Note: the PDK is modified. The flow below ran on ASAP7 with modified .lib files, in which the cells' delays, pin capacitances and power were randomly rescaled. The results are therefore not those of the original ASAP7. The other PDK files (.lef, .gds, wire RC) are unchanged.

### config.mk
export PLATFORM = asap7
export DESIGN_NAME = lsu_mem_port_flat
export DESIGN_NICKNAME = d
export VERILOG_FILES = /design/src/rtl/lsu_mem_port_if.sv /design/src/rtl/lsu_mem_port.sv /design/src/flat_wrapper.sv
export SDC_FILE = /design/constraint.sdc
export NUM_CORES = 1
export LEC_CHECK = 0
export BUFFER_PORTS_ARGS = -buffer_cell BUFx2_ASAP7_75t_R
export CELL_PAD_IN_SITES_DETAIL_PLACEMENT = 1
export CELL_PAD_IN_SITES_GLOBAL_PLACEMENT = 2
export CORE_UTILIZATION = 31
export CORNER = TC
export CTS_CLUSTER_SIZE = 28
export DETAILED_ROUTE_END_ITERATION = 10
export PLACE_DENSITY = 0.75
export SETUP_SLACK_MARGIN = 50.0
export SYNTH_ARGS = -nofsm -noshare
export SYNTH_HDL_FRONTEND = slang
export SYNTH_SLANG_ARGS = --single-unit
export TC_NLDM_LIB_FILES = /design/modified/asap7sc7p5t_AO_RVT_TT_nldm_211120.lib /design/modified/asap7sc7p5t_INVBUF_RVT_TT_nldm_220122.lib /design/modified/asap7sc7p5t_OA_RVT_TT_nldm_211120.lib /design/modified/asap7sc7p5t_SIMPLE_RVT_TT_nldm_211120.lib /design/modified/asap7sc7p5t_SEQ_RVT_TT_nldm_220123.lib
### constraint.sdc
# times in ps, capacitances in fF
create_clock -name clk -period 320 [get_ports clk]
set_input_delay 64 -clock clk [delete_from_list [all_inputs] [get_ports clk]]
set_output_delay 64 -clock clk [all_outputs]
set_load 2 [all_outputs]
### src/rtl/lsu_mem_port_if.sv
// rtl/lsu_mem_port_if.sv - data-memory request/ready bus between the LSU and memory
interface lsu_mem_port_if;
   logic        mem_req;
   logic        mem_we;
   logic [31:0] mem_addr;
   logic [3:0]  mem_be;
   logic [31:0] mem_wdata;
   logic        mem_ready;
   logic [31:0] mem_rdata;

   modport master (
      output mem_req,
      output mem_we,
      output mem_addr,
      output mem_be,
      output mem_wdata,
      input  mem_ready,
      input  mem_rdata
   );

   modport slave (
      input  mem_req,
      input  mem_we,
      input  mem_addr,
      input  mem_be,
      input  mem_wdata,
      output mem_ready,
      output mem_rdata
   );
endinterface

### src/rtl/lsu_mem_port.sv
// rtl/lsu_mem_port.sv - M-stage load/store unit with registered memory handshake and stall
module lsu_mem_port #(
   parameter int TIMEOUT = 255
) (
   input  logic           clk,
   input  logic           rst_n,
   input  logic           MemWriteM,
   input  logic           MemReadM,
   input  logic [31:0]    ALUResultM,
   input  logic [31:0]    WriteDataM,
   input  logic [2:0]     funct3M,
   output logic [31:0]    ReadData,
   output logic           StallMem,
   lsu_mem_port_if.master bus,
   output logic           align_err,
   output logic           bus_err,
   input  logic           err_clr
);

   localparam logic [9:0] TMO = 10'(TIMEOUT);

   typedef enum logic [1:0] {
      IDLE = 2'd0,
      REQ  = 2'd1,
      DONE = 2'd2
   } state_t;

   state_t      state_q, state_d;
   logic [9:0]  cnt_q, cnt_d;
   logic        req_q, req_d;
   logic        we_q, we_d;
   logic [31:0] addr_q, addr_d;
   logic [3:0]  be_q, be_d;
   logic [31:0] wdata_q, wdata_d;
   logic [2:0]  f3_q, f3_d;
   logic [1:0]  off_q, off_d;
   logic [31:0] rdata_q, rdata_d;
   logic        align_err_q, align_err_d;
   logic        bus_err_q, bus_err_d;

   logic        access, illegal, misal, acc_bad, acc_ok;
   logic [3:0]  be_new;
   logic [31:0] wdata_new;

   // Shift the raw word down to the addressed lane, then sign- or zero-extend.
   function automatic logic [31:0] fmt_load(input logic [31:0] word,
                                            input logic [2:0]  f3,
                                            input logic [1:0]  off);
      logic [31:0] sh;
      sh = word >> {off, 3'b000};
      case (f3)
         3'b000:  return {{24{sh[7]}}, sh[7:0]};
         3'b001:  return {{16{sh[15]}}, sh[15:0]};
         3'b010:  return word;
         3'b100:  return {24'h0, sh[7:0]};
         3'b101:  return {16'h0, sh[15:0]};
         default: return 32'h0;
      endcase
   endfunction

   // Decode the M-stage access: legality, alignment, byte enables and lane-replicated data.
   always_comb begin
      access    = MemWriteM | MemReadM;
      illegal   = (funct3M == 3'b011) || (funct3M[2:1] == 2'b11) || (MemWriteM && funct3M[2]);
      misal     = 1'b0;
      be_new    = 4'b1111;
      wdata_new = 32'h0;
      case (funct3M[1:0])
         2'b01:   misal = ALUResultM[0];
         2'b10:   misal = |ALUResultM[1:0];
         default: misal = 1'b0;
      endcase
      acc_bad = access & (illegal | misal);
      acc_ok  = access & ~(illegal | misal);
      // A store wins when both controls are raised, so only MemWriteM selects store lanes.
      if (MemWriteM) begin
         case (funct3M[1:0])
            2'b00: begin
               be_new    = 4'b0001 << ALUResultM[1:0];
               wdata_new = {4{WriteDataM[7:0]}};
            end
            2'b01: begin
               be_new    = 4'b0011 << {ALUResultM[1], 1'b0};
               wdata_new = {2{WriteDataM[15:0]}};
            end
            default: begin
               be_new    = 4'b1111;
               wdata_new = WriteDataM;
            end
         endcase
      end
   end

   // Next-state, bus capture, sticky flags and pipeline-facing outputs.
   always_comb begin
      state_d     = state_q;
      cnt_d       = cnt_q;
      req_d       = req_q;
      we_d        = we_q;
      addr_d      = addr_q;
      be_d        = be_q;
      wdata_d     = wdata_q;
      f3_d        = f3_q;
      off_d       = off_q;
      rdata_d     = rdata_q;
      align_err_d = err_clr ? 1'b0 : align_err_q;
      bus_err_d   = err_clr ? 1'b0 : bus_err_q;
      StallMem    = 1'b0;
      ReadData    = rdata_q;
      case (state_q)
         IDLE: begin
            cnt_d = 10'd0;
            if (acc_bad) begin
               // Bad access never reaches the bus; a new error beats a same-cycle clear.
               align_err_d = 1'b1;
               ReadData    = 32'h0;
            end else if (acc_ok) begin
               StallMem = 1'b1;
               req_d    = 1'b1;
               we_d     = MemWriteM;
               addr_d   = {ALUResultM[31:2], 2'b00};
               be_d     = be_new;
               wdata_d  = wdata_new;
               f3_d     = funct3M;
               off_d    = ALUResultM[1:0];
               state_d  = REQ;
            end
         end
         REQ: begin
            StallMem = 1'b1;
            cnt_d    = cnt_q + 10'd1;
            if (bus.mem_ready) begin
               req_d   = 1'b0;
               if (!we_q) begin
                  rdata_d = fmt_load(bus.mem_rdata, f3_q, off_q);
               end
               state_d = DONE;
            end else if (cnt_q == TMO) begin
               req_d     = 1'b0;
               bus_err_d = 1'b1;
               rdata_d   = 32'h0;
               state_d   = DONE;
            end
         end
         DONE: begin
            state_d = IDLE;
         end
         default: begin
            state_d = IDLE;
         end
      endcase
   end

   // State and captured-access registers; async reset abandons any outstanding request.
   always_ff @(posedge clk or negedge rst_n) begin
      if (!rst_n) begin
         state_q     <= IDLE;
         cnt_q       <= 10'd0;
         req_q       <= 1'b0;
         we_q        <= 1'b0;
         addr_q      <= 32'h0;
         be_q        <= 4'h0;
         wdata_q     <= 32'h0;
         f3_q        <= 3'h0;
         off_q       <= 2'h0;
         rdata_q     <= 32'h0;
         align_err_q <= 1'b0;
         bus_err_q   <= 1'b0;
      end else begin
         state_q     <= state_d;
         cnt_q       <= cnt_d;
         req_q       <= req_d;
         we_q        <= we_d;
         addr_q      <= addr_d;
         be_q        <= be_d;
         wdata_q     <= wdata_d;
         f3_q        <= f3_d;
         off_q       <= off_d;
         rdata_q     <= rdata_d;
         align_err_q <= align_err_d;
         bus_err_q   <= bus_err_d;
      end
   end

   assign bus.mem_req   = req_q;
   assign bus.mem_we    = we_q;
   assign bus.mem_addr  = addr_q;
   assign bus.mem_be    = be_q;
   assign bus.mem_wdata = wdata_q;
   assign align_err     = align_err_q;
   assign bus_err       = bus_err_q;

endmodule
### src/flat_wrapper.sv
// flat-port wrapper written by rule: the top's interface ports become plain ports
module lsu_mem_port_flat 
#(
   parameter int TIMEOUT = 255
)
  (clk, rst_n, MemWriteM, MemReadM, ALUResultM, WriteDataM, funct3M, ReadData, StallMem, align_err, bus_err, err_clr, bus_mem_req, bus_mem_we, bus_mem_addr, bus_mem_be, bus_mem_wdata, bus_mem_ready, bus_mem_rdata);
  lsu_mem_port_if bus_i ();
  input  logic clk;
  input  logic rst_n;
  input  logic MemWriteM;
  input  logic MemReadM;
  input  logic [31:0] ALUResultM;
  input  logic [31:0] WriteDataM;
  input  logic [2:0] funct3M;
  output logic [31:0] ReadData;
  output logic StallMem;
  output logic align_err;
  output logic bus_err;
  input  logic err_clr;
  output wire logic [$bits(bus_i.mem_req)-1:0] bus_mem_req;
  output wire logic [$bits(bus_i.mem_we)-1:0] bus_mem_we;
  output wire logic [$bits(bus_i.mem_addr)-1:0] bus_mem_addr;
  output wire logic [$bits(bus_i.mem_be)-1:0] bus_mem_be;
  output wire logic [$bits(bus_i.mem_wdata)-1:0] bus_mem_wdata;
  input wire logic [$bits(bus_i.mem_ready)-1:0] bus_mem_ready;
  input wire logic [$bits(bus_i.mem_rdata)-1:0] bus_mem_rdata;
  assign bus_mem_req = bus_i.mem_req;
  assign bus_mem_we = bus_i.mem_we;
  assign bus_mem_addr = bus_i.mem_addr;
  assign bus_mem_be = bus_i.mem_be;
  assign bus_mem_wdata = bus_i.mem_wdata;
  assign bus_i.mem_ready = bus_mem_ready;
  assign bus_i.mem_rdata = bus_mem_rdata;
  lsu_mem_port #(.TIMEOUT(TIMEOUT)) u_core (.clk(clk), .rst_n(rst_n), .MemWriteM(MemWriteM), .MemReadM(MemReadM), .ALUResultM(ALUResultM), .WriteDataM(WriteDataM), .funct3M(funct3M), .ReadData(ReadData), .StallMem(StallMem), .bus(bus_i), .align_err(align_err), .bus_err(bus_err), .err_clr(err_clr));
endmodule
### asap7_excerpts/config.mk
# Excerpt of asap7/config.mk
# The design's config.mk overrides what is set with ?=.
export DONT_USE_CELLS          = *x1p*_ASAP7* *xp*_ASAP7*
export DONT_USE_CELLS          += SDF* ICG*
export PLACE_DENSITY ?= 0.60
export MIN_ROUTING_LAYER       ?= M2
export MIN_CLK_ROUTING_LAYER   ?= M4
export MAX_ROUTING_LAYER       ?= M7
### asap7_excerpts/tech.lef
# Excerpt of asap7/lef/asap7_tech_1x_201209.lef
LAYER M2
  TYPE ROUTING ;
  DIRECTION HORIZONTAL ;
  WIDTH 0.018 ;
  PITCH 0.045 0.036 ;
END M2
LAYER M3
  TYPE ROUTING ;
  DIRECTION VERTICAL ;
  PITCH 0.036 ;
  WIDTH 0.018 ;
END M3
LAYER M4
  TYPE ROUTING ;
  DIRECTION HORIZONTAL ;
  PITCH 0.048 ;
  WIDTH 0.024 ;
END M4
LAYER M5
  TYPE ROUTING ;
  DIRECTION VERTICAL ;
  PITCH 0.048 ;
  WIDTH 0.024 ;
END M5
LAYER M6
  TYPE ROUTING ;
  DIRECTION HORIZONTAL ;
  PITCH 0.064 ;
  WIDTH 0.032 ;
END M6
LAYER M7
  TYPE ROUTING ;
  DIRECTION VERTICAL ;
  PITCH 0.064 ;
  WIDTH 0.032 ;
  TYPE ROUTING ;
  DIRECTION VERTICAL ;
END M7
# Excerpt of asap7/lef/asap7sc7p5t_28_R_1x_220121a.lef
SITE asap7sc7p5t
  CLASS CORE ;
  SIZE 0.054 BY 0.270 ;
END asap7sc7p5t
### asap7_excerpts/setRC.tcl
# Excerpt of asap7/setRC.tcl
# kohm/um and fF/um, for estimates until the routed wires are extracted.
set_layer_rc -layer M2 -resistance 4.62311E-02 -capacitance 1.84542E-01
set_layer_rc -layer M3 -resistance 3.63251E-02 -capacitance 1.53955E-01
set_layer_rc -layer M4 -resistance 2.03083E-02 -capacitance 1.89434E-01
set_layer_rc -layer M5 -resistance 1.93005E-02 -capacitance 1.71593E-01
set_layer_rc -layer M6 -resistance 1.18619E-02 -capacitance 1.76146E-01
set_layer_rc -layer M7 -resistance 1.25311E-02 -capacitance 1.47030E-01
set_wire_rc -signal -resistance 3.23151E-02 -capacitance 1.73323E-01
set_wire_rc -clock -resistance 5.13971E-02 -capacitance 1.44549E-01
### asap7_excerpts/modified/cells.lib
/* modified .lib: these are not the original PDK's values */
/* An excerpt, not the whole library; the values are the modified ones that the flow read. Cells:
   for some kinds of gate, the type with the most total area after synthesis (run 1). It also covers
   part of the worst setup path after synthesis (run 1). Delay tables are given for some arcs of
   that path, cut to the rows and columns near its slews and loads. Further tables are examples,
   with their first few index points only. Units and nominal conditions, the same in each file, are
   given once. Everything else is left out. */
/* /design/modified/asap7sc7p5t_AO_RVT_TT_nldm_211120.lib (modified) */
library (asap7sc7p5t_AO_RVT_TT_nldm_211120) {
  delay_model : table_lookup;
  capacitive_load_unit (1,ff);
  leakage_power_unit : "1pW";
  time_unit : "1ps";
  voltage_unit : "1V";
  nom_voltage : 0.7;
  lu_table_template (delay_template_7x7_x1) {
    variable_1 : input_net_transition;
    variable_2 : total_output_net_capacitance;
  }
  power_lut_template (power_template_7x7_x1) {
    variable_1 : input_transition_time;
    variable_2 : total_output_net_capacitance;
  }
  cell (AO21x1_ASAP7_75t_R) {
    area : 0.08748;
    leakage_power () {
      value : 138.32;
    }
    pin (Y) {
      direction : output;
      function : "(A1 * A2) + (B)";
      timing () {
        related_pin : "A1";
        timing_sense : positive_unate;
        timing_type : combinational;
        cell_rise (delay_template_7x7_x1) {
          index_1 ("5, 10");
          index_2 ("0.72, 1.44, 2.88");
          values ( \
            "20.5308, 24.5604, 31.8827", \
            "21.895, 25.9227, 33.2383" \
          );
        }
      }
      internal_power () {
        related_pin : "B";
        when : "(!A1 * !A2)";
        rise_power (power_template_7x7_x1) {
          index_1 ("5, 10, 20");
          index_2 ("0.72, 1.44, 2.88");
          values ( \
            "0.0667075, 0.0693832, 0.0715737", \
            "0.0639619, 0.0664864, 0.0687575", \
            "0.0612718, 0.0633994, 0.0662653" \
          );
        }
      }
    }
    pin (A1) {
      direction : input;
      capacitance : 0.556025;
    }
    pin (A2) {
      direction : input;
      capacitance : 0.57002;
    }
    pin (B) {
      direction : input;
      capacitance : 0.570737;
    }
  }
}
/* /design/modified/asap7sc7p5t_INVBUF_RVT_TT_nldm_220122.lib (modified) */
library (asap7sc7p5t_INVBUF_RVT_TT_nldm_211120) {
  lu_table_template (delay_template_7x7_x1) {
    variable_1 : input_net_transition;
    variable_2 : total_output_net_capacitance;
  }
  cell (BUFx2_ASAP7_75t_R) {
    area : 0.0729;
    leakage_power () {
      value : 103.684;
    }
    pin (Y) {
      direction : output;
      function : "A";
      timing () {
        related_pin : "A";
        timing_sense : positive_unate;
        timing_type : combinational;
        cell_rise (delay_template_7x7_x1) {
          index_1 ("20, 40, 80");
          index_2 ("5.76, 11.52, 23.04");
          values ( \
            "36.8961, 50.3567, 77.1228", \
            "43.4338, 56.952, 83.6494", \
            "52.1996, 65.7904, 92.5509" \
          );
        }
      }
    }
    pin (A) {
      direction : input;
      capacitance : 0.550307;
    }
  }
  cell (BUFx3_ASAP7_75t_R) {
    area : 0.08748;
    pin (Y) {
      direction : output;
      function : "A";
      timing () {
        related_pin : "A";
        timing_sense : positive_unate;
        timing_type : combinational;
        cell_rise (delay_template_7x7_x1) {
          index_1 ("20, 40");
          index_2 ("2.88, 5.76, 11.52");
          values ( \
            "26.6416, 31.5444, 40.6706", \
            "32.8407, 37.8255, 47.0668" \
          );
        }
      }
    }
    pin (A) {
      direction : input;
      capacitance : 0.648478;
    }
  }
  cell (INVx1_ASAP7_75t_R) {
    area : 0.04374;
    leakage_power () {
      value : 27.6258;
    }
    pin (Y) {
      direction : output;
      function : "!A";
      timing () {
        related_pin : "A";
        timing_sense : negative_unate;
        timing_type : combinational;
        cell_rise (delay_template_7x7_x1) {
          index_1 ("5, 10");
          index_2 ("0.72, 1.44");
          values ( \
            "6.00922, 8.56189", \
            "7.56844, 10.1058" \
          );
        }
      }
    }
    pin (A) {
      direction : input;
      capacitance : 0.663323;
    }
  }
}
/* /design/modified/asap7sc7p5t_OA_RVT_TT_nldm_211120.lib (modified) */
library (asap7sc7p5t_OA_RVT_TT_nldm_211120) {
  lu_table_template (delay_template_7x7_x1) {
    variable_1 : input_net_transition;
    variable_2 : total_output_net_capacitance;
  }
  cell (OA211x2_ASAP7_75t_R) {
    area : 0.11664;
    leakage_power () {
      value : 160.03;
    }
    pin (Y) {
      direction : output;
      function : "(A1 * B * C) + (A2 * B * C)";
      timing () {
        related_pin : "A1";
        timing_sense : positive_unate;
        timing_type : combinational;
        cell_rise (delay_template_7x7_x1) {
          index_1 ("5, 10");
          index_2 ("1.44, 2.88");
          values ( \
            "29.9566, 34.724", \
            "31.5611, 36.3345" \
          );
        }
      }
    }
    pin (A1) {
      direction : input;
      capacitance : 0.629639;
    }
    pin (A2) {
      direction : input;
      capacitance : 0.666811;
    }
    pin (B) {
      direction : input;
      capacitance : 0.508017;
    }
    pin (C) {
      direction : input;
      capacitance : 0.521746;
    }
  }
}
/* /design/modified/asap7sc7p5t_SIMPLE_RVT_TT_nldm_211120.lib (modified) */
library (asap7sc7p5t_SIMPLE_RVT_TT_nldm_211120) {
  lu_table_template (delay_template_7x7_x1) {
    variable_1 : input_net_transition;
    variable_2 : total_output_net_capacitance;
  }
  power_lut_template (power_template_7x7_x1) {
    variable_1 : input_transition_time;
    variable_2 : total_output_net_capacitance;
  }
  cell (AND2x2_ASAP7_75t_R) {
    area : 0.08748;
    leakage_power () {
      value : 79.3866;
    }
    pin (Y) {
      direction : output;
      function : "(A * B)";
      internal_power () {
        related_pin : "B";
        rise_power (power_template_7x7_x1) {
          index_1 ("5, 10, 20");
          index_2 ("1.44, 2.88");
          values ( \
            "0.189105, 0.197666", \
            "0.185452, 0.193919", \
            "0.178873, 0.183787" \
          );
        }
      }
    }
    pin (A) {
      direction : input;
      capacitance : 0.676656;
    }
    pin (B) {
      direction : input;
      capacitance : 0.736851;
    }
  }
  cell (AND3x1_ASAP7_75t_R) {
    area : 0.08748;
    pin (Y) {
      direction : output;
      function : "(A * B * C)";
      timing () {
        related_pin : "B";
        timing_sense : positive_unate;
        timing_type : combinational;
        cell_rise (delay_template_7x7_x1) {
          index_1 ("10, 20, 40, 80");
          index_2 ("2.88, 5.76");
          values ( \
            "23.6613, 31.8218", \
            "25.2009, 33.353", \
            "28.0434, 36.2445", \
            "32.1735, 40.498" \
          );
        }
      }
      timing () {
        related_pin : "C";
        timing_sense : positive_unate;
        timing_type : combinational;
        cell_rise (delay_template_7x7_x1) {
          index_1 ("20, 40, 80");
          index_2 ("1.44, 2.88, 5.76, 11.52");
          values ( \
            "20.5401, 24.9875, 33.135, 48.9106", \
            "22.6056, 27.1198, 35.3067, 51.1", \
            "25.7277, 30.3258, 38.6796, 54.5254" \
          );
        }
      }
    }
    pin (A) {
      direction : input;
      capacitance : 0.825657;
    }
    pin (B) {
      direction : input;
      capacitance : 0.774221;
    }
    pin (C) {
      direction : input;
      capacitance : 0.773206;
    }
  }
  cell (NAND2x1_ASAP7_75t_R) {
    area : 0.08748;
    leakage_power () {
      value : 91.2355;
    }
    pin (Y) {
      direction : output;
      function : "(!A) + (!B)";
      timing () {
        related_pin : "A";
        timing_sense : negative_unate;
        timing_type : combinational;
        cell_rise (delay_template_7x7_x1) {
          index_1 ("5, 10, 20");
          index_2 ("0.72, 1.44");
          values ( \
            "10.7922, 13.875", \
            "12.5762, 15.7602", \
            "16.3807, 19.5047" \
          );
        }
      }
    }
    pin (A) {
      direction : input;
      capacitance : 1.13871;
    }
    pin (B) {
      direction : input;
      capacitance : 1.13888;
    }
  }
  cell (NOR2x1_ASAP7_75t_R) {
    area : 0.08748;
    leakage_power () {
      value : 45.1345;
    }
    pin (Y) {
      direction : output;
      function : "(!A * !B)";
      timing () {
        related_pin : "B";
        timing_sense : negative_unate;
        timing_type : combinational;
        cell_fall (delay_template_7x7_x1) {
          index_1 ("40, 80, 160");
          index_2 ("1.44, 2.88");
          values ( \
            "21.9233, 29.3488", \
            "29.0758, 39.3169", \
            "39.0336, 52.9667" \
          );
        }
      }
    }
    pin (A) {
      direction : input;
      capacitance : 1.02139;
    }
    pin (B) {
      direction : input;
      capacitance : 1.03752;
    }
  }
  cell (OR2x2_ASAP7_75t_R) {
    area : 0.08748;
    leakage_power () {
      value : 142.677;
    }
    pin (Y) {
      direction : output;
      function : "(A) + (B)";
      timing () {
        related_pin : "A";
        timing_sense : positive_unate;
        timing_type : combinational;
        cell_rise (delay_template_7x7_x1) {
          index_1 ("5, 10");
          index_2 ("1.44, 2.88, 5.76");
          values ( \
            "14.5783, 17.2365, 21.9918", \
            "15.9683, 18.6391, 23.3966" \
          );
        }
      }
    }
    pin (A) {
      direction : input;
      capacitance : 0.623262;
    }
    pin (B) {
      direction : input;
      capacitance : 0.64054;
    }
  }
  cell (TIEHIx1_ASAP7_75t_R) {
    area : 0.04374;
    leakage_power () {
      value : 0.719003;
    }
    pin (H) {
      direction : output;
      function : "1";
    }
  }
  cell (XNOR2x2_ASAP7_75t_R) {
    area : 0.16038;
    leakage_power () {
      value : 175.037;
    }
    pin (Y) {
      direction : output;
      function : "(A * B) + (!A * !B)";
      timing () {
        related_pin : "A";
        timing_sense : positive_unate;
        timing_type : combinational;
        when : "B";
        cell_rise (delay_template_7x7_x1) {
          index_1 ("5, 10");
          index_2 ("1.44, 2.88, 5.76");
          values ( \
            "23.0144, 26.8985, 33.5685", \
            "24.2279, 28.1114, 34.7828" \
          );
        }
      }
    }
    pin (A) {
      direction : input;
      capacitance : 1.01156;
    }
    pin (B) {
      direction : input;
      capacitance : 0.977962;
    }
  }
}
/* /design/modified/asap7sc7p5t_SEQ_RVT_TT_nldm_220123.lib (modified) */
library (asap7sc7p5t_SEQ_RVT_TT_nldm_220123) {
  lu_table_template (delay_template_7x7) {
    variable_1 : input_net_transition;
    variable_2 : total_output_net_capacitance;
  }
  power_lut_template (passive_power_template_7x1) {
    variable_1 : input_transition_time;
  }
  cell (DFFASRHQNx1_ASAP7_75t_R) {
    area : 0.37908;
    leakage_power () {
      value : 274.127;
    }
    pin (QN) {
      direction : output;
      function : "IQN";
      timing () {
        related_pin : "CLK";
        timing_sense : non_unate;
        timing_type : rising_edge;
        cell_rise (delay_template_7x7) {
          index_1 ("5, 10");
          index_2 ("0.72, 1.44");
          values ( \
            "56.4146, 62.1199", \
            "58.3118, 64.0152" \
          );
        }
      }
    }
    pin (CLK) {
      direction : input;
      capacitance : 0.638801;
      internal_power () {
        when : "(!D * !RESETN * !SETN * !QN)";
        rise_power (passive_power_template_7x1) {
          index_1 ("5, 10, 20");
          values ( \
            "0.267014, 0.264108, 0.259228" \
          );
        }
      }
    }
    pin (D) {
      direction : input;
      capacitance : 0.775117;
    }
    pin (RESETN) {
      direction : input;
      capacitance : 1.02091;
    }
    pin (SETN) {
      direction : input;
      capacitance : 1.48964;
    }
    ff (IQN,IQNN) {
      clear : "!SETN";
      clocked_on : "CLK";
      next_state : "!D";
      preset : "!RESETN";
    }
  }
}
The following results are with the modified .lib, not the original.
-- Yosys cells after proc, flatten, opt, wreduce, memory -nomap -nowiden
Index checks and enable logic that the tools add are counted.
- register bits: 119
- word-level logic and storage cells: 81
- output and inout port bits: 105
- $add $sub $neg: 1
- multiplexer cells: 32
- shift-type cells: 3
- equal/unequal tests: 14
- reduce and logical (&&, ||, !) cells: 13
- bitwise logic cells: 6
- operator list (operator ; number):
    $mux 32 ; 6
    $pmux 32 s5 ; 1
    $pmux 32 s2 ; 1
    $shr 32x5->16 ; 1
    $pmux 10 s2 ; 1
    $mux 1 ; 13
    $add 10x1->10 const B ; 1
    $eq 10x8->1 const B ; 1
    $reduce_and 3->1 ; 3
    $mux 2 ; 4
    $pmux 4 s2 ; 1
    $eq 3x2->1 const B ; 2
    $eq 3x3->1 const B ; 2
    $pmux 1 s2 ; 3
    $eq 2x1->1 const B ; 2
    $eq 2x2->1 const B ; 2
    $logic_not 2->1 ; 2
    $mux 4 ; 1
    $ne 2x2->1 const B ; 2
    $pmux 2 s2 ; 1
    $reduce_and 4->1 ; 1
    $reduce_bool 2->1 ; 2
    $shl 1x2->4 const A ; 1
    $shl 2x2->4 const A ; 1
    10 further kinds ; 14

-- Longest topological paths before layout
Gate-level depths: netlist (run 1).
- depth in word-level cells: 9
- depth in mapped cells: 8

-- Worst setup path before layout (run 1)
No wires, ideal clock.
- kind: flip-flop to output port
- from: reg u_core.state_q[0]
- to: out ReadData[10]
- cell stages (with the launch flop): 7
- data required time: 256.0 ps
- buffers on the path: 3
- path slack: -10.9 ps
- data arrival time: 266.9 ps
- cells stage by stage: DFFASRHQNx1 -> BUFx3 -> AND3x1 -> BUFx2 -> AND3x1 -> BUFx2 -> NOR2x1
- cells in the longest elaborated chain, start to end: 2
- ends and longest elaborated chain (item ; line ; source):
    start: declaration ; lsu_mem_port.sv:28 ; state_t state_q, state_d;
    start signal: assignment ; lsu_mem_port.sv:170 ; state_q <= state_d;
    $logic_not 2->1 ; lsu_mem_port.sv:110 ; case (state_q)
    $mux 32 ; lsu_mem_port.sv:110 ;
    end: declaration ; flat_wrapper.sv:15 ; output logic [31:0] ReadData;
No other way between the ends.

-- Worst setup path after layout (run 1)
- from: reg u_core.state_q[0]
- to: out ReadData[26]
Same word-level chain as after synthesis.

-- The excerpt's cells in the synthesized netlist (run 1)
- cells by type (cell ; number ; area (µm²)):
    DFFASRHQNx1 ; 119 ; 45.111
    AO21x1 ; 122 ; 10.673
    AND2x2 ; 55 ; 4.811
    INVx1 ; 105 ; 4.593
    AND3x1 ; 46 ; 4.024
    NOR2x1 ; 45 ; 3.937
    BUFx2 ; 33 ; 2.406
    OA211x2 ; 15 ; 1.750
    OR2x2 ; 10 ; 0.875
    NAND2x1 ; 7 ; 0.612
    BUFx3 ; 6 ; 0.525
    XNOR2x2 ; 1 ; 0.160
    TIEHIx1 ; 1 ; 0.044
    types not in the excerpt (23) ; 131 ; 16.709
    total ; 696 ; 96.228

-- Slew, load and delay along the worst setup path after synthesis (run 1)
No wires, ideal clock.
- kind: flip-flop to output port
- clock arrival at the launching flip-flop: 0.0 ps
- arc by arc (cell ; timing arc ; transitions ; slew at the input (ps) ; output load (fF) ; arc delay (ps) ; output arrival (ps)):
    DFFASRHQNx1 ; CLK to QN ; rise to rise ; 0.0 ; 0.65 ; 54.0 ; 54.0
    BUFx3 ; A to Y ; rise to rise ; 20.2 ; 7.45 ; 34.3 ; 88.2
    AND3x1 ; B to Y ; rise to rise ; 30.4 ; 3.01 ; 27.0 ; 115.3
    BUFx2 ; A to Y ; rise to rise ; 22.4 ; 7.25 ; 41.2 ; 156.5
    AND3x1 ; C to Y ; rise to rise ; 41.4 ; 4.29 ; 31.2 ; 187.7
    BUFx2 ; A to Y ; rise to rise ; 29.7 ; 10.38 ; 50.9 ; 238.6
    NOR2x1 ; B to Y ; rise to fall ; 57.3 ; 2.00 ; 28.4 ; 266.9
- data arrival time: 266.9 ps
- data required time: 256.0 ps
- path slack: -10.9 ps

The following results are with the modified .lib, not the original.
==> impl_metrics.env, run 1 <==
export IMPL_slew_headroom=0.634
export IMPL_fin_crit_ps=377
export IMPL_syn_to_final_growth_pct=46.4
export IMPL_hold_slack_ps=7.37
export IMPL_seqPwrFrac=0.269
export IMPL_dp_cells=1145
export IMPL_synth_comb_area_leader="compound AO/OA/AOI/OAI gates"
export IMPL_reg2reg_depth=7
export IMPL_reg2reg_from="u_core.off_q[0]"
export IMPL_clock_skew_ps=7.46
export IMPL_wl_per_cell_um=2.31
export IMPL_cp_max_fo=6
export IMPL_ys_warnings_count=1
export IMPL_switchingPower_mw=1.02
export IMPL_max_clock_freq_mhz=2650
export IMPL_first_iter_violations=184
export IMPL_nets=1244
export IMPL_power_leakage_nw=93.7
export IMPL_crit_type="flip-flop to output pin"
export IMPL_swShare=0.378
export IMPL_grt_ovfl_total=0
export IMPL_worst_pin_slew_ps=117
export IMPL_layout_drive_gt1_share=0.460
export IMPL_hp_class="input pin to async pin"
export IMPL_grt_pass1_wl_um=4360
export IMPL_p_int_mw=1.67
export IMPL_dr_pass1_iters=4
export IMPL_cp_data_required_time_ps=256
export IMPL_violations="negative setup slack"
export IMPL_grt_usage=0.0903
export IMPL_cts_path_max_buffers=2
export IMPL_slew_violations=0
export IMPL_insertion_delay_ps=103
export IMPL_drv_cap=0
export IMPL_synth_compound_area_frac=0.267
export IMPL_clockPowerShare=0.212
export IMPL_synth_fa_ha_area_frac=0
export IMPL_status="complete, but fails checks"
export IMPL_globalplace_congestion=0.563
export IMPL_dp_hpwl_um=2090
export IMPL_die_area_um2=385
export IMPL_synth_seq_cells=119
export IMPL_ir_worst_vdd_mv=5.21
export IMPL_powerDensity_nw_per_um2=19100
export IMPL_synthFlopType="DFFASRHQNx1"
export IMPL_synth_cells=696
export IMPL_synth_simple_area_share=0.168
export IMPL_r2r_end="u_core.rdata_q[28]"
export IMPL_worstPathArrival_ps=313
export IMPL_reg2reg_slack_ps=11
export IMPL_diodes=0
export IMPL_setup_viol=33
export IMPL_synthesis_area_um2=96.2
export IMPL_synth_cell_type_count=36
export IMPL_critPathCaptureType="output pin"
export IMPL_p_comb_frac=0.520
export IMPL_period_share=1.18
export IMPL_fin_util=0.465
export IMPL_numCtsBuffers=17
export IMPL_final_cells=1280
export IMPL_mostFrequentLayoutCell="BUFx2"
export IMPL_grt_max_degree=39
export IMPL_cts_root_buf="BUFx4"
export IMPL_p_total_mw=2.68
export IMPL_layout_common_cells="BUFx2 (183), BUFx3 (127), AO21x1 (121)"
export IMPL_core_rowCount=64
export IMPL_initial_utilization=0.317
export IMPL_fin_ws_ps=-56.8
export IMPL_yosysSeqAreaShare=0.469
export IMPL_drc=0
export IMPL_num_io_pins=210
export IMPL_rsz0062_at_grt="true"
export IMPL_final_antenna_net_count=0
export IMPL_htreeDepth=4
export IMPL_fp_dieH_um=19.6
export IMPL_drt_wl_total_um=2950
export IMPL_tritoncts="done"
export IMPL_grt_pass1_vias=8029
export IMPL_io_buffers=207
export IMPL_num_vias=8422
export IMPL_core_um2=303
export IMPL_cp_start_kind="flip-flop"
export IMPL_synth_xor_area_share=0.00167
export IMPL_post_drt_via_cell_ratio=6.58
export IMPL_path_clk_slew_ps=21
export IMPL_async_flop_share=1.00
export IMPL_clkSinkCount=119
export IMPL_syn_area_per_cell_um2=0.138
export IMPL_dieWidth_um=19.6
export IMPL_hold_viol_final=0
## final cells by class
cell class                      instances  area [µm²]
Timing Repair Buffer                  349        31.9
Inverter                              108        4.93
Clock inverter                         15        2.38
Clock buffer                           17        3.37
Multi-Input combinational cell        423        44.2
Fill cell                            2035         162
Sequential cell                       119        45.1
Tie cell                              121        5.29
Tap cell                              128        3.73
## critical path, stage by stage (launching register included)
cell and delay (ps):
DFFASRHQNx1 69, AND3x2 26, AND3x4 25, BUFx12f 23, BUFx12f 22, NOR2x1 13
BUFx3 26
## metrics by stage
stage	area (µm²)	setup TNS (ps)	setup WS, ps
2_1_floorplan	103	0	12.2
3_3_place_gp	122	-0.0315	-0.0315
3_5_place_dp	122	-12.2	-3.42
4_1_cts	137	-1647	-58.7
5_1_grt	141	-2087	-71.6
6_report	141	-1584	-56.8
## power groups by stage
stage / clock [mW] / sequential, mW / combinational, mW
floorplan: 0 / 0.718 / 0.770
global route: 0.590 / 0.730 / 1.46
CTS: 0.574 / 0.720 / 1.29
detailed placement: 0 / 0.731 / 1.09
finish: 0.568 / 0.721 / 1.40
global placement: 0 / 0.729 / 1.09
## metal layers
layer	track usage	wire length, µm
M2	0.206	1180
M3	0.170	1360
M4	0.0403	299
M5	0.0271	113
M6	0	0
M7	0	0
## how the worst max path moves through the flow
stage	start	to	slack [ps]	cells past startpoint
after floorplan	funct3M[1]	StallMem	12	6
after global placement	funct3M[0]	u_core.bus.mem_wdata[28]	-0.03	7
after detailed placement	ALUResultM[0]	u_core.bus.mem_addr[14]	-3	6
after CTS	u_core.state_q[1]	ReadData[25]	-59	6
after global routing	u_core.state_q[0]	ReadData[24]	-72	6
final	u_core.state_q[0]	ReadData[26]	-57	6
## logic make-up (layout without fill, tap and decap cells)
group                  Yosys count  count (layout)
AO/OA/AOI/OAI                  238             238
XOR/XNOR                         1               1
buffers and inverters          156             489
flip-flops                     119             119
other                            2             121
AND/OR/NAND/NOR                180             184
## flip-flops by register name, summed over array words and instances, names as in the netlist
name / cells
u_core.off_q: 2
u_core.rdata_q: 32
u_core.bus.mem_wdata: 32
u_core.bus.mem_be: 4
u_core.bus_err: 1
u_core.state_q: 2
u_core.cnt_q: 10
u_core.bus.mem_addr: 30
u_core.bus.mem_we: 1
u_core.bus.mem_req: 1
u_core.align_err: 1
u_core.f3_q: 3
## cell usage after synthesis (7+ instances only)
library cell | number | area, µm²
DFFASRHQNx1 | 119 | 45.1
AND2x2 | 55 | 4.81
NAND2x1 | 7 | 0.612
AO21x1 | 122 | 10.7
AOI22x1 | 7 | 1.02
AO22x2 | 20 | 2.92
OR2x2 | 10 | 0.875
NOR2x1 | 45 | 3.94
OA211x2 | 15 | 1.75
INVx1 | 105 | 4.59
AO32x1 | 9 | 1.05
OA21x2 | 12 | 1.22
BUFx2 | 33 | 2.41
OAI21x1 | 10 | 1.17
AND3x1 | 46 | 4.02
AO22x1 | 15 | 1.97
AO221x1 | 19 | 2.77
## repair_timing
action,in CTS,in global routing
resized for setup,116,44
pin swaps,19,24
hold endpoints to repair,92,0
setup buffers,19,17
gates cloned,5,4
setup endpoints to repair,135,142
hold buffers,58,0
No activity file was read; power rests on OpenSTA's default activity.
==> inputs of run 2 (changes only) <==
--- a/config.mk
+++ b/config.mk
@@ -13,6 +13,7 @@
 export CTS_CLUSTER_SIZE = 28
 export DETAILED_ROUTE_END_ITERATION = 10
 export PLACE_DENSITY = 0.75
+export REMOVE_ABC_BUFFERS = 1
 export SETUP_SLACK_MARGIN = 50.0
 export SYNTH_ARGS = -nofsm -noshare
 export SYNTH_HDL_FRONTEND = slang
The following results are with the modified .lib, not the original.
==> run 2 against run 1 <==
The flow still finishes with violations (negative setup slack). Register-to-register slack lost 4 ps. Design area grew 0.11%. Global-route usage grew 0.15 points. Clock-buffer cell count grew 2. Final cell count grew 0.63%. Combinational power is essentially flat. Sequential share of layout area is essentially flat. Clock power shrank 6.5%. Critical path type unchanged. Largest power group unchanged.
==> impl_metrics.env, run 2 (synthesized netlist as in run 1, its figures left out) <==
export IMPL_slew_headroom=0.629
export IMPL_fin_crit_ps=374
export IMPL_core_um2=303
export IMPL_dr_pass1_iters=4
export IMPL_initial_utilization=0.317
export IMPL_reg2reg_depth=9
export IMPL_nets=1253
export IMPL_fin_ws_ps=-53.6
export IMPL_setup_viol=33
export IMPL_globalplace_congestion=0.551
export IMPL_dieWidth_um=19.6
export IMPL_critPathCaptureType="output pin"
export IMPL_crit_chain="AND3x2 > AND3x4 > BUFx6f > BUFx12f > NOR2x2 > BUFx6f"
export IMPL_wl_m4_um=311
export IMPL_layout_common_cells="BUFx2 (173), BUFx3 (140), AO21x1 (122)"
export IMPL_fillers=2055
export IMPL_dp_hpwl_um=2030
export IMPL_slowest_delay_ps=68
export IMPL_status="complete, but fails checks"
export IMPL_startpoint="u_core.state_q[0]"
export IMPL_grt_max_degree=34
export IMPL_drt_wl_total_um=2900
export IMPL_htreeDepth=4
export IMPL_cp_num_buf_inv=3
export IMPL_insertion_delay_ps=102
export IMPL_cp_max_fo=5
export IMPL_num_io_pins=210
export IMPL_tritoncts="done"
export IMPL_mostFrequentLayoutCell="BUFx2"
export IMPL_num_vias=8445
export IMPL_io_buffers=207
export IMPL_violations="negative setup slack"
export IMPL_crit_type="flip-flop to output pin"
export IMPL_max_clock_freq_mhz=2680
export IMPL_crit_cells=6
export IMPL_ir_worst_vdd_mv=5.37
export IMPL_path_clk_slew_ps=22
export IMPL_clkSinkCount=119
export IMPL_layout_drive_gt1_share=0.472
export IMPL_worstPathArrival_ps=310
export IMPL_grt_pass1_vias=8110
export IMPL_fp_dieH_um=19.6
export IMPL_slew_violations=0
export IMPL_clock_skew_ps=7.10
export IMPL_worst_pin_slew_ps=119
export IMPL_final_antenna_net_count=0
export IMPL_fin_util=0.465
export IMPL_powerDensity_nw_per_um2=18900
export IMPL_first_iter_violations=206
export IMPL_cts_root_buf="BUFx4"
export IMPL_crit_top_cell="BUFx6f"
export IMPL_syn_to_final_growth_pct=46.6
export IMPL_reg2reg_from="u_core.state_q[1]"
export IMPL_slowest_stage="DFFASRHQNx1"
export IMPL_dp_worst_setup_slack_ps=-5.22
export IMPL_cp_data_required_time_ps=256
export IMPL_drt_m2_wl_um=1130
export IMPL_hold_viol_final=0
export IMPL_cp_start_kind="flip-flop"
export IMPL_crit_family="buffers and inverters"
export IMPL_hold_start="WriteDataM[0]"
export IMPL_die_area_um2=385
export IMPL_dr_wl_m3_um=1330
export IMPL_holdPathStages=3
export IMPL_wl_per_cell_um=2.25
export IMPL_drc=0
export IMPL_grt_usage=0.0918
export IMPL_numCtsBuffers=17
export IMPL_power_leakage_nw=95.4
export IMPL_hp_class="input pin to flip-flop"
export IMPL_cts_path_max_buffers=2
export IMPL_core_rowCount=64
export IMPL_drv_cap=0
export IMPL_diodes=0
export IMPL_grt_pass1_wl_um=4440
export IMPL_tns_ps=-1470
export IMPL_post_drt_via_cell_ratio=6.56
export IMPL_grt_ovfl_total=0
export IMPL_rsz0062_at_grt="true"
export IMPL_period_share=1.17
[run 2: repair_timing]
action	4_1_cts	5_1_grt
cloned	7	2
hold buffers	59	0
hold endpoints to repair	89	0
pin swaps	32	13
resized for setup	166	43
setup endpoints to repair	183	162
setup buffers	19	20
[run 2: layer usage]
metal | part of all wire | up-vias | GRT usage
M7 | 0 | - | 0
M6 | 0 | 0 | 0
M5 | 0.045 | 0 | 0.0291
M4 | 0.11 | 125 | 0.0451
M3 | 0.46 | 477 | 0.172
M2 | 0.39 | 4689 | 0.206
M1 | - | 3154 | -
[run 2: final cells by class]
| cell class | instances | area [µm²] | share of cell area |
|---|---|---|---|
| clock inverter | 12 | 0.919 | 0.00651 |
| sequential | 119 | 45.1 | 0.320 |
| clock buffer | 19 | 3.54 | 0.0251 |
| timing repair buffer | 358 | 32.7 | 0.232 |
| tie | 121 | 5.29 | 0.0375 |
| inverter | 108 | 4.91 | 0.0348 |
| multi-input combinational | 423 | 44.9 | 0.318 |
| tap | 128 | 3.73 | 0.0265 |
[run 2: path summary, 6_finish.rpt]
check | slack, ps | end
max reg2reg | 7 | u_core.rdata_q[14]
min in group asynchronous | 13 | u_core.bus.mem_addr[11]
max | -54 | ReadData[1]
min reg2reg | 69 | u_core.rdata_q[12]
max in group asynchronous | 202 | u_core.bus.mem_addr[2]
min | 11 | u_core.bus.mem_wdata[0]
[run 2: worst min-delay path, cell delays in order]
cell and delay (ps):
BUFx2 17, BUFx2 23, AO22x1 26
[run 2: where the power goes]
group | internal [mW] | switching (mW)
clock network | 0.299 | 0.232
registers | 0.627 | 0.101
logic | 0.746 | 0.660
total | 1.67 | 0.993
[run 2: metrics by stage]
step | total power, mW | cells | hold WS (ps) | cell area [µm²]
2_1_floorplan | 1.38 | 767 | 40.7 | 97.3
3_3_place_gp | 1.80 | 1150 | 68.4 | 121
3_5_place_dp | 1.80 | 1150 | 67.8 | 121
4_1_cts | 2.58 | 1266 | 8.16 | 137
5_1_grt | 2.76 | 1288 | 4.40 | 141
6_report | 2.67 | 1288 | 10.5 | 141
==> inputs of run 3 (changes only) <==
--- a/config.mk
+++ b/config.mk
@@ -5,6 +5,7 @@
 export SDC_FILE = /design/constraint.sdc
 export NUM_CORES = 1
 export LEC_CHECK = 0
+export ABC_AREA = 1
 export BUFFER_PORTS_ARGS = -buffer_cell BUFx2_ASAP7_75t_R
 export CELL_PAD_IN_SITES_DETAIL_PLACEMENT = 1
 export CELL_PAD_IN_SITES_GLOBAL_PLACEMENT = 2
The following results are with the modified .lib, not the original.
==> run 3 against run 2 <==
The run still ends with negative setup slack unresolved. Clock-buffer cell count fell by 2. Register-to-register slack improved by 28 ps. Utilization fell by 2.0 points. Sequential power fell by 3.4%. Critical path type unchanged. Combinational power rose by 9%. Routed wire length rose by 1.4%. Design area rose by 7.8%. Critical path depth did not move.
==> impl_metrics.env, run 3 <==
export IMPL_clkSinkCount=119
export IMPL_insertion_delay_ps=102
export IMPL_setup_viol=33
export IMPL_hold_slack_ps=4.62
export IMPL_crit_type="flip-flop to output pin"
export IMPL_drt_wl_total_um=2940
export IMPL_grt_pass1_wl_um=4530
export IMPL_drc=0
export IMPL_synth_most_common_cell="INVx1"
export IMPL_final_antenna_net_count=0
export IMPL_drv_cap=0
export IMPL_layout_common_cells="BUFx3 (164), BUFx2 (149), INVx1 (137)"
export IMPL_layout_drive_gt1_share=0.471
export IMPL_die_area_um2=428
export IMPL_cts_root_buf="BUFx4"
export IMPL_yosysSeqAreaShare=0.417
export IMPL_synthTopCellsByCount="INVx1 (137), AND2x2 (130), DFFASRHQNx1 (119), NOR2x1 (85), AND3x1 (81)"
export IMPL_dp_hpwl_um=2120
export IMPL_mostFrequentLayoutCell="BUFx3"
export IMPL_clock_skew_ps=6.61
export IMPL_synth_top_area_share=0.417
export IMPL_ir_worst_vdd_mv=4.20
export IMPL_post_drt_via_cell_ratio=6.05
export IMPL_io_buffers=207
export IMPL_violations="negative setup slack"
export IMPL_wl_m4_um=198
export IMPL_wl_per_cell_um=2.02
export IMPL_hp_class="input pin to flip-flop"
export IMPL_cp_num_buf_inv=2
export IMPL_numCtsBuffers=17
export IMPL_slowest_stage="DFFASRHQNx1"
export IMPL_syn_to_final_growth_pct=40.7
export IMPL_path_clk_slew_ps=21
export IMPL_num_io_pins=210
export IMPL_dr_pass1_iters=3
export IMPL_synth_cell_type_count=31
export IMPL_initial_utilization=0.316
export IMPL_fp_dieH_um=20.7
export IMPL_synth_fa_ha_area_frac=0
export IMPL_area_sequential_um2=45.1
export IMPL_num_vias=8820
export IMPL_critPathCaptureType="output pin"
export IMPL_fin_ws_ps=-41.7
export IMPL_multi_input_area_um2=53.0
export IMPL_synth_comb_area_leader="simple AND/OR/NAND/NOR gates"
export IMPL_globalplace_congestion=0.554
export IMPL_crit_chain="AND2x2 > AND2x4 > AND2x6 > BUFx12f > NOR2x1 > BUFx3"
export IMPL_async_flop_share=1.00
export IMPL_diodes=0
export IMPL_tns_ps=-1285
export IMPL_synth_top_cell_by_area="DFFASRHQNx1"
export IMPL_dr_wl_m3_um=1430
export IMPL_syn_area_per_cell_um2=0.126
export IMPL_core_rowCount=68
export IMPL_synth_compound_area_frac=0.150
export IMPL_nets=1415
export IMPL_cp_max_fo=7
export IMPL_grt_usage=0.0833
export IMPL_ys_warnings_count=1
export IMPL_crit_family="flip-flops"
export IMPL_cp_data_required_time_ps=256
export IMPL_worst_pin_slew_ps=140
export IMPL_grt_max_degree=38
export IMPL_hold_viol_final=0
export IMPL_dieWidth_um=20.7
export IMPL_synthesis_area_um2=108
export IMPL_rsz0062_at_grt="true"
export IMPL_fin_util=0.445
export IMPL_synth_seq_cells=119
export IMPL_grt_pass1_vias=8702
export IMPL_cp_start_kind="flip-flop"
export IMPL_status="complete, but fails checks"
export IMPL_synthFlopType="DFFASRHQNx1"
export IMPL_drt_m2_wl_um=1170
export IMPL_htreeDepth=4
export IMPL_worstPathArrival_ps=298
export IMPL_core_um2=342
export IMPL_grt_ovfl_total=0
export IMPL_first_iter_violations=158
export IMPL_max_clock_freq_mhz=2760
export IMPL_power_leakage_nw=101
export IMPL_slowest_delay_ps=68
export IMPL_fin_crit_ps=362
export IMPL_powerDensity_nw_per_um2=18200
export IMPL_cts_path_max_buffers=2
export IMPL_synth_simple_area_share=0.316
export IMPL_tritoncts="done"
export IMPL_fillers=2403
export IMPL_slew_headroom=0.561
export IMPL_synth_area_leaders="DFFASRHQNx1 (42%), AND2x2 (11%), NOR2x1 (6.9%)"
export IMPL_period_share=1.13
export IMPL_synth_xor_area_share=0
export IMPL_synth_cells=859
export IMPL_slew_violations=0
run 3: cells by family after synthesis:
family	Yosys count
AOI/OAI and AO/OA	157
buffers and inverters	194
DFF	119
other	2
and+or+nand+nor	387
run 3: worst paths after layout:
kind | from | endpoint | slack (ps) | depth (start not counted)
max in group asynchronous | rst_n | u_core.cnt_q[6] | 242 | 3
min in group asynchronous | rst_n | u_core.rdata_q[15] | 9 | 3
worst max-delay path | u_core.state_q[1] | ReadData[1] | -42 | 6
worst max register to register | u_core.off_q[0] | u_core.rdata_q[10] | 35 | 7
worst min-delay path | WriteDataM[23] | u_core.bus.mem_wdata[23] | 5 | 4
worst min register to register | u_core.bus.mem_wdata[23] | u_core.bus.mem_wdata[23] | 68 | 1
run 3: report_power, final:
part           internal [mW]  total, mW  leakage, nW  switching (mW)
logic                  0.848       1.54         78.4           0.696
clock network          0.289      0.524         4.39           0.235
registers              0.591      0.703         18.3           0.111
run 3: routing by layer:
layer	track usage	part of all wire
M2	0.182	0.40
M3	0.167	0.49
M4	0.0288	0.067
M5	0.0304	0.051
M6	0	0
M7	0	0
run 3: worst register-to-register path, stage delays in order (launching register included):
cell and delay, ps:
DFFASRHQNx1 74, BUFx6f 39, OR2x2 23, AND3x4 20, OAI21x1 40, BUFx3 47
AND3x1 22, OAI21x1 12
run 3: area by class of cell:
type / count / area share
clock buffer: 17 / 0.0221
clock inverter: 13 / 0.00642
inverter: 143 / 0.0422
multi-input combinational: 544 / 0.348
sequential: 119 / 0.297
tap: 136 / 0.0261
tie: 121 / 0.0348
timing repair buffer: 364 / 0.223
run 3: stage by stage:
step / setup slack, ps / std cells / instance area [µm²] / power (mW)
floorplan: -166 / 927 / 107 / 1.50
finish: -41.7 / 1457 / 152 / 2.77
global placement: -7.54 / 1314 / 131 / 1.88
global route: -57.2 / 1457 / 152 / 2.87
CTS: -44.9 / 1427 / 147 / 2.65
detailed placement: -10.3 / 1314 / 131 / 1.88
run 3: timing repair:
action	CTS	global route
gates resized for setup	152	48
endpoints found under the setup margin	134	135
hold buffers	41	0
endpoints found under the hold margin	59	0
setup buffers	39	29
cloned	3	1
pin swaps	14	28
